$ cat config.mk
export PLATFORM = asap7
export DESIGN_NAME = countdown_timer
export DESIGN_NICKNAME = d
export VERILOG_FILES = /design/src/rtl/countdown_timer.sv
export SDC_FILE = /design/constraint.sdc
export NUM_CORES = 1
export LEC_CHECK = 0
export ABC_AREA = 1
export BUFFER_PORTS_ARGS = -buffer_cell BUFx2_ASAP7_75t_R
export CAP_MARGIN = 20
export CORE_UTILIZATION = 47
export CORNER = BC
export DETAILED_ROUTE_END_ITERATION = 8
export GPL_TIMING_DRIVEN = 1
export HOLD_SLACK_MARGIN = 5.0
export PLACE_DENSITY_LB_ADDON = 0.1
export REMOVE_ABC_BUFFERS = 1
export SLEW_MARGIN = 20
export SYNTH_ARGS = -nofsm -noshare
export SYNTH_HDL_FRONTEND = slang
export SYNTH_SLANG_ARGS = --single-unit
$ cat constraint.sdc
# times in ps, capacitances in fF
create_clock -name clk -period 260 [get_ports clk]
set_clock_uncertainty 20 [all_clocks]
set_input_delay 26 -clock clk [delete_from_list [all_inputs] [get_ports clk]]
set_output_delay 26 -clock clk [all_outputs]
set_load 1 [all_outputs]
$ cat src/rtl/countdown_timer.sv
`default_nettype none
// ============================================================================
// Module      : countdown_timer
// Description : Loadable down-counter with valid/ready period load, ena-gated
//               decrement, abort, and a one-cycle done pulse on expiry.
//               Optional periodic auto-reload under COUNTDOWN_RELOAD_EN.
// Revision    : 1.0 - initial release
// ============================================================================
module countdown_timer #(
    parameter  int T = 5000000,
    localparam int W = $clog2(T + 1)
) (
    input  logic         clk,
    input  logic         rst,
    input  logic         ena,
    input  logic         load_valid,
    input  logic [W-1:0] load_value,
    output logic         load_ready,
    input  logic         abort,
`ifdef COUNTDOWN_RELOAD_EN
    input  logic         reload,
`endif
    output logic [W-1:0] count,
    output logic         busy,
    output logic         done
);

    localparam logic [W-1:0] c_tmax = W'(T);

    typedef enum logic [1:0] {
        S_IDLE   = 2'd0,
        S_RUN    = 2'd1,
        S_EXPIRE = 2'd2
    } state_t;

    state_t       r_state;
    logic [W-1:0] r_count;
    logic         r_busy;
    logic         r_done;
    logic         r_load_ready;
    logic [W-1:0] w_load_clamped;
`ifdef COUNTDOWN_RELOAD_EN
    logic [W-1:0] r_period;
    logic         w_do_reload;
`endif

    assign w_load_clamped = (load_value > c_tmax) ? c_tmax : load_value;

`ifdef COUNTDOWN_RELOAD_EN
    assign w_do_reload = reload && !abort && (r_period != '0);
`endif

    // Outputs are registered alongside the state so they always match it.
    always_ff @(posedge clk or posedge rst) begin
        if (rst) begin
            r_state      <= S_IDLE;
            r_count      <= '0;
            r_busy       <= 1'b0;
            r_done       <= 1'b0;
            r_load_ready <= 1'b1;
`ifdef COUNTDOWN_RELOAD_EN
            r_period     <= '0;
`endif
        end else begin
            r_done <= 1'b0;
            case (r_state)
                S_IDLE: begin
                    if (load_valid) begin
                        r_count      <= w_load_clamped;
                        r_busy       <= 1'b1;
                        r_load_ready <= 1'b0;
`ifdef COUNTDOWN_RELOAD_EN
                        r_period     <= w_load_clamped;
`endif
                        if (w_load_clamped != '0) begin
                            r_state <= S_RUN;
                        end else begin
                            r_state <= S_EXPIRE;
                            r_done  <= 1'b1;
                        end
                    end
                end
                S_RUN: begin
                    if (abort) begin
                        r_count      <= '0;
                        r_state      <= S_IDLE;
                        r_busy       <= 1'b0;
                        r_load_ready <= 1'b1;
                    end else if (ena) begin
                        if (r_count > W'(1)) begin
                            r_count <= r_count - W'(1);
                        end else begin
                            // Covers count==1; also a safe exit should count ever read 0.
                            r_count <= '0;
                            r_state <= S_EXPIRE;
                            r_done  <= 1'b1;
                        end
                    end
                end
                S_EXPIRE: begin
`ifdef COUNTDOWN_RELOAD_EN
                    if (w_do_reload) begin
                        r_count <= r_period;
                        r_state <= S_RUN;
                    end else begin
                        r_state      <= S_IDLE;
                        r_busy       <= 1'b0;
                        r_load_ready <= 1'b1;
                    end
`else
                    r_state      <= S_IDLE;
                    r_busy       <= 1'b0;
                    r_load_ready <= 1'b1;
`endif
                end
                default: begin
                    r_state      <= S_IDLE;
                    r_count      <= '0;
                    r_busy       <= 1'b0;
                    r_load_ready <= 1'b1;
                end
            endcase
        end
    end

    assign count      = r_count;
    assign busy       = r_busy;
    assign done       = r_done;
    assign load_ready = r_load_ready;

endmodule
`default_nettype wire
==> flow_summary.yaml, run 1 <==
clock_tree:
  path_clk_slew_ps: 36
  cts_setup_buffers: 0
  h-tree-depth: 1
  cts_tree: "done"
  clock_path_buffers: 2
  numCtsBuffers: 3
  cts_resized: 0
  clk_latency_ps: 40
  cts_hold_buf: 59
  clock-sinks: 28
  ctsRootBufferMaster: "BUFx2"
sta:
  relSlewSlack_pct: 78.2
  worst_pin_slew_ps: 69.7
  period_needed_ps: 244
  rsz0062_at_grt: "false"
  layout_setup_ws_ps: 16.3
  slew_violations: 0
  fmax_mhz: 4100
  tns_ps: 0
  period_share_pct: 93.7
  setup_viol: 0
  finalHoldViolations: 0
critical_path:
  critPathLaunchType: "register"
  crit_path_start: "count[1]$_DFFE_PP0P_"
  path_delay_family: "simple AND/OR/NAND/NOR gates"
  crit_type: "register to register"
  slowest_stage: "DFFASRHQNx1"
  crit_buf_inv: 1
  r2r-start: "count[1]$_DFFE_PP0P_"
  cpMostUsedCell: "OAI21x1"
  critical_path_peak_fanout: 14
  slowest_delay_ps: 59
  endpoint_kind: "register"
  crit_required_ps: 267
  crit_chain: "NAND2x1 > NOR2x1 > AND2x2 > OAI21x1 > OAI21x1 > BUFx3 > AOI21x1 > OAI21x1 > AOI21x1"
  critPathArrivalTime_ps: 250
die:
  die_area_sq_um: 124
  ios: 54
  num_rows: 33
  die_w_um: 11.1
  core_sq_um: 80.8
  die_h_um: 11.1
  initial_core_util_pct: 48.6
place:
  post-place-ws_ps: 23.9
  place.gp.congestion: 0.543
  post_dp_cell_area_sq_um: 45.5
  io_buffers: 53
  numPlacedInstances: 471
  dp_hpwl_um: 662
global_route:
  grt_max_degree: 22
  grt.total_usage_pct: 8.60
  first_global_vias: 3183
  grt_pass1_wl_mm: 1.39
  overflow: 0
route:
  ant_nets: 0
  finalWirelength_um: 829
  detail_route.wl_per_cell_um: 1.55
  drt_iter0_drc: 29
  firstDrtPassIters: 3
  via_per_inst: 5.88
  vias: 3154
  post-route-drc-count: 0
hold_path:
  hp-start: "load_value[5]"
  hp-class: "input pin to register"
synthesis:
  ys_seq_area_share_pct: 27.0
  yosysWarnings: 1
  synth.distinct_cells: 24
  syn_area_per_cell_sq_um: 0.120
  ys_ff_latch: 28
  synth-main-ff-cell: "DFFASRHQNx1"
  syn-instance-count: 328
  async_flop_share_pct: 100
  syn_area_sq_um: 39.2
power:
  p_sw_mw: 0.419
  swShare_pct: 46.6
  ir_worst_vdd_v: 0.00460
  clockPowerShare_pct: 7.9
  p_per_area_nw_per_um2: 17900
  p_leak_nw: 25.1
  seqPwrFrac_pct: 31.4
  power_frac_comb_pct: 60.7
  intPower_mw: 0.479
finish:
  layoutNonFillerInstCount: 536
  drive_above_1_share_pct: 36.2
  finalInstanceArea_sq_um: 50.2
  area_growth_pct: 27.9
  nets: 499
  antenna_cells: 0
status:
  outcome: "finished clean"
flow_run:
  cap_violations: 0
-- layout by cell type (no fill, tap or decap), types with 5 or more instances in the layout --
cell type,count
NAND3x1,9
OAI21x1,18
NOR2x1,51
AO21x1,11
AOI21x1,43
AND2x2,14
INVx1,51
NAND2x2,5
NOR3x1,7
OA21x2,11
NAND2x1,38
AND3x1,7
XOR2x2,10
DFFASRHQNx1,28
BUFx3,5
BUFx2,117
TIEHIx1,28
-- worst reg2reg max path, stage by stage (launching register included) --
cell	delay (ps)
DFFASRHQNx1	59
NAND2x1	24
NOR2x1	19
AND2x2	21
OAI21x1	13
OAI21x1	13
BUFx3	27
AOI21x1	16
OAI21x1	11
AOI21x1	9
-- cells by family (layout without fill, tap and decap cells) --
family                 after synthesis  count (layout)  share of synthesized area (%)
AND/OR/NAND/NOR                    142             142                           35.8
other                                1              28                          0.111
flip-flops                          28              28                           27.0
AO/OA/AOI/OAI                       83              83                           23.4
buffers and inverters               64             179                           9.47
XOR/XNOR                            10              10                           4.09
-- final cells by class --
cell class	instances	area, sq um
Fill cell	530	30.6
Multi-Input combinational cell	235	24.9
Sequential cell	28	10.6
Timing Repair Buffer	119	8.75
Inverter	56	2.54
Tap cell	66	1.92
Tie cell	28	1.22
Clock buffer	3	0.219
Clock inverter	1	0.0729
-- cells in the mapped netlist, types with 4 or more instances --
cell type | instances | area [sq um]
DFFASRHQNx1 | 28 | 10.6
AND3x1 | 7 | 0.612
OAI21x1 | 18 | 2.10
OA21x2 | 11 | 1.12
INVx2 | 4 | 0.233
NOR3x1 | 7 | 1.12
AOI21x1 | 43 | 5.02
AND2x2 | 14 | 1.22
NAND2x1 | 38 | 3.32
NAND2x2 | 5 | 0.729
NOR2x1 | 51 | 4.46
NAND3x1 | 9 | 1.44
AO21x1 | 11 | 0.962
XOR2x2 | 10 | 1.60
INVx1 | 51 | 2.23
OR3x1 | 4 | 0.350
-- per-layer routing --
| layer | routed length (um) | global-route usage (%) | up-vias | part of all wire (%) |
|---|---|---|---|---|
| M4 | 74 | 2.16 | 38 | 8.9 |
| M1 | - | - | 1294 | - |
| M2 | 305 | 18.6 | 1690 | 37 |
| M5 | 39 | 2.92 | 0 | 4.7 |
| M3 | 410 | 18.0 | 132 | 49 |
| M7 | 0 | 0 | - | 0 |
| M6 | 0 | 0 | 0 | 0 |
-- stage by stage --
step | hold slack [ps] | util [%] | total power [mW]
floorplan | 9.66 | - | 0.689
global placement | 16.8 | 56.3 | 0.803
detailed placement | 17.5 | 56.3 | 0.806
CTS | 5.06 | 61.9 | 0.904
global route | 5.89 | 62.1 | 0.937
finish | 6.65 | 62.1 | 0.899
-- power groups by stage --
| stage | registers [mW] | clock network (mW) | logic, mW |
|---|---|---|---|
| floorplan | 0.281 | 0 | 0.408 |
| global placement | 0.286 | 0 | 0.517 |
| detailed placement | 0.287 | 0 | 0.519 |
| CTS | 0.282 | 0.0736 | 0.548 |
| global route | 0.287 | 0.0772 | 0.573 |
| finish | 0.282 | 0.0710 | 0.546 |
-- flip-flops by register name, summed over array words and instances, names as in the netlist --
name,flops
count,23
r_state,2
busy,1
done,1
load_ready,1
-- final timing paths --
check / to / slack, ps / depth (start not counted)
max in group asynchronous: load_ready$_DFFE_PP1P_ / 180 / 6
min in group asynchronous: count[1]$_DFFE_PP0P_ / 13 / 6
min reg2reg: busy$_DFFE_PP0P_ / 18 / 1
min: count[5]$_DFFE_PP0P_ / 7 / 5
max reg2reg: count[22]$_DFFE_PP0P_ / 16 / 9
max: count[22]$_DFFE_PP0P_ / 16 / 9
(Power assumes the default switching activity.)
==> run 2: changes to the inputs <==
--- a/config.mk
+++ b/config.mk
@@ -13,7 +13,7 @@
 export DETAILED_ROUTE_END_ITERATION = 8
 export GPL_TIMING_DRIVEN = 1
 export HOLD_SLACK_MARGIN = 5.0
-export PLACE_DENSITY_LB_ADDON = 0.1
+export PLACE_DENSITY = 0.69
 export REMOVE_ABC_BUFFERS = 1
 export SLEW_MARGIN = 20
 export SYNTH_ARGS = -nofsm -noshare
==> constraint.sdc (replaced) <==
# times in ps, capacitances in fF
create_clock -name clk -period 260 [get_ports clk]
set_clock_uncertainty 20 [all_clocks]
set_input_delay 39 -clock clk [delete_from_list [all_inputs] [get_ports clk]]
set_output_delay 39 -clock clk [all_outputs]
set_load 1 [all_outputs]
==> run 2 against run 1 <==
  * Wire length fell by 2.7%
  * Hold slack got worse by 0.63 ps
  * Combinational power fell by 3.8%
  * Critical path depth did not move
  * Sequential power barely moved
  * Clock power fell by 8.6%
  * Fmax fell by 0.25%
  * Register-to-register slack barely moved
  * Sequential cell count did not move
  * Global-route usage fell by 0.32 points
  * Worst setup slack got worse by 0.62 ps
  * Final area fell by 5.8%
  * Largest cell class unchanged
  * Largest power group unchanged
  * Highest routed layer unchanged
==> flow_summary.yaml, run 2 (synthesis gave the netlist of run 1 again) <==
route:
  post-route-drc-count: 0
  firstDrtPassIters: 3
  detail_route.wl_per_cell_um: 1.63
  drt_iter0_drc: 51
  vias: 3010
  via_per_inst: 6.07
  finalWirelength_um: 807
  ant_nets: 0
global_route:
  grt_max_degree: 22
  grt.total_usage_pct: 8.28
  first_global_vias: 2850
  overflow: 0
  grt_pass1_wl_mm: 1.33
clock_tree:
  ctsRootBufferMaster: "BUFx2"
  numCtsBuffers: 3
  clk_latency_ps: 39
  clock_path_buffers: 2
  path_clk_slew_ps: 35
  clock-sinks: 28
  cts_tree: "done"
  cts_setup_buffers: 0
  h-tree-depth: 1
die:
  initial_core_util_pct: 48.6
  ios: 54
  die_h_um: 11.1
  core_sq_um: 80.8
  num_rows: 33
  die_area_sq_um: 124
  die_w_um: 11.1
finish:
  utilization_pct: 58.5
  regArea_sq_um: 10.6
  layoutNonFillerInstCount: 496
  layout_commonest_cell: "BUFx2"
  multiInputGateArea_sq_um: 24.9
  final_cell_mix: "77 x BUFx2, 51 x INVx1, 51 x NOR2x1, 43 x AOI21x1, 38 x NAND2x1"
  drive_above_1_share_pct: 30.2
  fillers: 481
  area_growth_pct: 20.5
  largest_reg_flops: 23
  antenna_cells: 0
  nets: 460
critical_path:
  critical_path_peak_fanout: 14
  crit_type: "register to register"
  critPathArrivalTime_ps: 250
  crit_required_ps: 266
  endpoint_kind: "register"
  critPathLaunchType: "register"
sta:
  setup_viol: 0
  period_share_pct: 94.0
  worst_pin_slew_ps: 66.0
  finalHoldViolations: 0
  relSlewSlack_pct: 79.4
  slew_violations: 0
  period_needed_ps: 244
  rsz0062_at_grt: "false"
  tns_ps: 0
  fmax_mhz: 4090
status:
  outcome: "finished clean"
place:
  numPlacedInstances: 472
  io_buffers: 53
  place.gp.congestion: 0.560
  dp_hpwl_um: 669
power:
  ir_worst_vdd_v: 0.00439
  p_per_area_nw_per_um2: 18400
  p_leak_nw: 23.2
hold_path:
  hp-class: "input pin to register"
flow_run:
  cap_violations: 0
-- run 2: cell types whose count changed in the layout (fill, tap and decap cells not counted), sizes merged --
cell  change
INV       -1
BUF      -39
-- run 2: what timing repair did --
item	4_1_cts	5_1_grt
hold endpoints to repair	23	2
resized for setup	0	0
hold buffers	19	2
-- run 2: metrics by stage --
stage / hold slack (ps) / total power, mW / worst slack, ps / cell area, sq um
2_1_floorplan: 17.1 / 0.689 / -21.9 / 39.2
3_3_place_gp: 18.0 / 0.803 / 24.9 / 45.6
3_5_place_dp: 18.7 / 0.808 / 22.4 / 45.6
4_1_cts: 5.16 / 0.877 / 18.2 / 47.2
5_1_grt: 5.14 / 0.908 / 6.75 / 47.3
6_report: 6.02 / 0.872 / 15.7 / 47.3
-- run 2: path summary, 6_finish.rpt --
| path | startpoint | to | slack (ps) | cells after the start |
|---|---|---|---|---|
| min in group asynchronous | rst | count[1]$_DFFE_PP0P_ | 9 | 4 |
| worst max-delay path | count[1]$_DFFE_PP0P_ | count[22]$_DFFE_PP0P_ | 16 | 9 |
| worst min register to register | busy$_DFFE_PP0P_ | busy$_DFFE_PP0P_ | 19 | 1 |
| worst max register to register | count[1]$_DFFE_PP0P_ | count[22]$_DFFE_PP0P_ | 16 | 9 |
| worst min-delay path | load_value[2] | count[2]$_DFFE_PP0P_ | 6 | 4 |
| max in group asynchronous | rst | count[13]$_DFFE_PP0P_ | 154 | 5 |
-- run 2: worst max-delay path, stage by stage, from the launching register on --
cell and delay (ps):
DFFASRHQNx1 58, NAND2x1 24, NOR2x1 18, AND2x2 21, OAI21x1 12, OAI21x1 13, BUFx3 27, AOI21x1 15
OAI21x1 11, AOI21x1 9
-- run 2: area by class of cell --
type	count	share of cell area (%)
tie cells	28	2.59
multi-input cells	235	52.6
well taps	66	4.07
clock buffers	3	0.462
flip-flops and latches	28	22.4
repair buffers	80	12.5
inverters	56	5.36
-- run 2: power by group --
part | switching, mW | total, mW | internal (mW) | leakage (nW)
Sequential | 0.0634 | 0.283 | 0.219 | 3.24
Clock | 0.0489 | 0.0649 | 0.0160 | 0.130
Combinational | 0.300 | 0.525 | 0.225 | 19.8
-- run 2: per-layer routing --
layer  global-route usage [%]  routed length [um]  share of wire (%)  up-vias
M1                          -                   -                  -     1215
M2                       18.1                 301                 37     1592
M3                       17.3                 399                 49      170
M4                       2.32                  77                9.5       33
M5                       2.31                  28                3.5        0
M6                          0                   0                  0        0
M7                          0                   0                  0        -
==> run 3: changes to the inputs <==
--- a/config.mk
+++ b/config.mk
@@ -8,12 +8,15 @@
 export ABC_AREA = 1
 export BUFFER_PORTS_ARGS = -buffer_cell BUFx2_ASAP7_75t_R
 export CAP_MARGIN = 20
-export CORE_UTILIZATION = 47
+export CELL_PAD_IN_SITES_DETAIL_PLACEMENT = 1
+export CELL_PAD_IN_SITES_GLOBAL_PLACEMENT = 2
+export CORE_ASPECT_RATIO = 0.8
+export CORE_UTILIZATION = 36
 export CORNER = BC
 export DETAILED_ROUTE_END_ITERATION = 8
 export GPL_TIMING_DRIVEN = 1
 export HOLD_SLACK_MARGIN = 5.0
-export PLACE_DENSITY = 0.69
+export PLACE_DENSITY = 0.81
 export REMOVE_ABC_BUFFERS = 1
 export SLEW_MARGIN = 20
 export SYNTH_ARGS = -nofsm -noshare
==> run 3 against run 2 <==
  * Wire length increased by 12%
  * Die area increased by 25%
  * Clock power increased by 49%
  * Sequential cell count unchanged
  * Hold slack got worse by 0.86 ps
  * Worst setup slack got worse by 0.59 ps
  * Total power increased by 4.1%
  * Fmax decreased by 0.24%
  * Combinational power about the same
  * Highest routed layer unchanged
  * Final area increased by 1.3%
==> flow_summary.yaml, run 3 (synthesis gave the netlist of run 1 again) <==
status:
  outcome: "finished clean"
global_route:
  grt_pass1_wl_mm: 1.51
  grt.total_usage_pct: 7.66
  grt_max_degree: 17
  overflow: 0
  first_global_vias: 3073
power:
  p_sw_mw: 0.417
  clockPowerShare_pct: 10.7
  p_leak_nw: 23.6
  p_per_area_nw_per_um2: 19000
  power_frac_comb_pct: 58.1
  swShare_pct: 46.0
  ir_worst_vdd_v: 0.00262
  seqPwrFrac_pct: 31.2
  finalPower_mw: 0.908
  intPower_mw: 0.491
finish:
  largest_reg_flops: 23
  nets: 464
  area_growth_pct: 22.1
  antenna_cells: 0
  layoutNonFillerInstCount: 503
  layout_commonest_cell: "BUFx2"
  final_cell_mix: "78 x BUFx2, 51 x INVx1, 51 x NOR2x1, 43 x AOI21x1, 38 x NAND2x1"
  drive_above_1_share_pct: 31.0
sta:
  worst_pin_slew_ps: 105
  slew_violations: 0
  relSlewSlack_pct: 67.1
  period_needed_ps: 245
  rsz0062_at_grt: "false"
  layout_setup_ws_ps: 15.1
  tns_ps: 0
  period_share_pct: 94.2
  setup_viol: 0
  fmax_mhz: 4080
  finalHoldViolations: 0
  whs_ps: 5.15
place:
  place.gp.congestion: 0.531
  numPlacedInstances: 474
  io_buffers: 53
  dp_hpwl_um: 747
  post-place-ws_ps: 21.9
route:
  via_per_inst: 6.10
  drt_iter0_drc: 60
  finalWirelength_um: 906
  detail_route.wl_per_cell_um: 1.80
  firstDrtPassIters: 2
  post-route-drc-count: 0
  vias: 3067
  ant_nets: 0
critical_path:
  r2r-start: "count[8]$_DFFE_PP0P_"
  critPathLaunchType: "register"
  crit_path_start: "count[8]$_DFFE_PP0P_"
  critical_path_peak_fanout: 14
  critPathArrivalTime_ps: 254
  crit_type: "register to register"
  crit_required_ps: 269
  endpoint_kind: "register"
clock_tree:
  clock_path_buffers: 2
  cts_tree: "done"
  numCtsBuffers: 3
  path_clk_slew_ps: 23
  ctsRootBufferMaster: "BUFx4"
  clock-sinks: 28
  clk_latency_ps: 42
  cts_setup_buffers: 0
  h-tree-depth: 1
die:
  num_rows: 34
  die_area_sq_um: 155
  initial_core_util_pct: 36.8
  ios: 54
  die_w_um: 13.7
  core_sq_um: 107
  die_h_um: 11.3
flow_run:
  cap_violations: 0
hold_path:
  hp-start: "ena"
  hp-class: "input pin to register"
run 3: power groups by stage:
stage	clock network (mW)	logic [mW]	registers, mW
2_1_floorplan	0	0.408	0.281
3_3_place_gp	0	0.522	0.287
3_5_place_dp	0	0.524	0.289
4_1_cts	0.0994	0.533	0.284
5_1_grt	0.103	0.557	0.288
6_report	0.0970	0.528	0.283
run 3: per-layer routing:
metal / vias to the layer above / share of wire, % / global-route usage, % / wire [um]
M7: - / 0 / 0 / 0
M6: 0 / 0 / 0 / 0
M5: 0 / 3.4 / 2.05 / 31
M4: 32 / 6.0 / 1.26 / 54
M3: 136 / 47 / 15.2 / 428
M2: 1675 / 43 / 18.7 / 392
M1: 1224 / - / - / -
run 3: final timing paths:
check / end / slack (ps) / cells past startpoint
min: r_state[1]$_DFFE_PP0P_ / 5 / 4
max: count[22]$_DFFE_PP0P_ / 15 / 10
max reg2reg: count[22]$_DFFE_PP0P_ / 15 / 10
max in group asynchronous: count[16]$_DFFE_PP0P_ / 152 / 4
min in group asynchronous: count[4]$_DFFE_PP0P_ / 10 / 3
min reg2reg: busy$_DFFE_PP0P_ / 19 / 1
run 3: critical path, cell delays in order (launching register included):
cell and delay, ps:
DFFASRHQNx1 55, NAND2x2 19, NOR2x2 16, NAND2x1 12, NOR2x1 13, NAND2x2 16
OAI21x1 13, BUFx3 26, AOI21x1 16, OAI21x1 11, AOI21x1 9
run 3: cell type report:
class                           instances  area [sq um]
Timing Repair Buffer                   84          6.21
Inverter                               56          2.54
Tie cell                               28          1.22
Multi-Input combinational cell        235          24.9
Clock buffer                            4         0.481
Sequential cell                        28          10.6
Fill cell                             790          58.7
Tap cell                               68          1.98
run 3: stage by stage:
stage	utilization, %	instance area, sq um
floorplan	-	39.2
global placement	42.8	45.6
detailed placement	42.8	45.6
CTS	45.0	47.9
global route	45.0	47.9
finish	45.0	47.9
run 3: repair_timing:
item	in CTS	in global routing
gates resized for setup	0	0
endpoints found under the hold margin	29	0
hold buffers	25	0
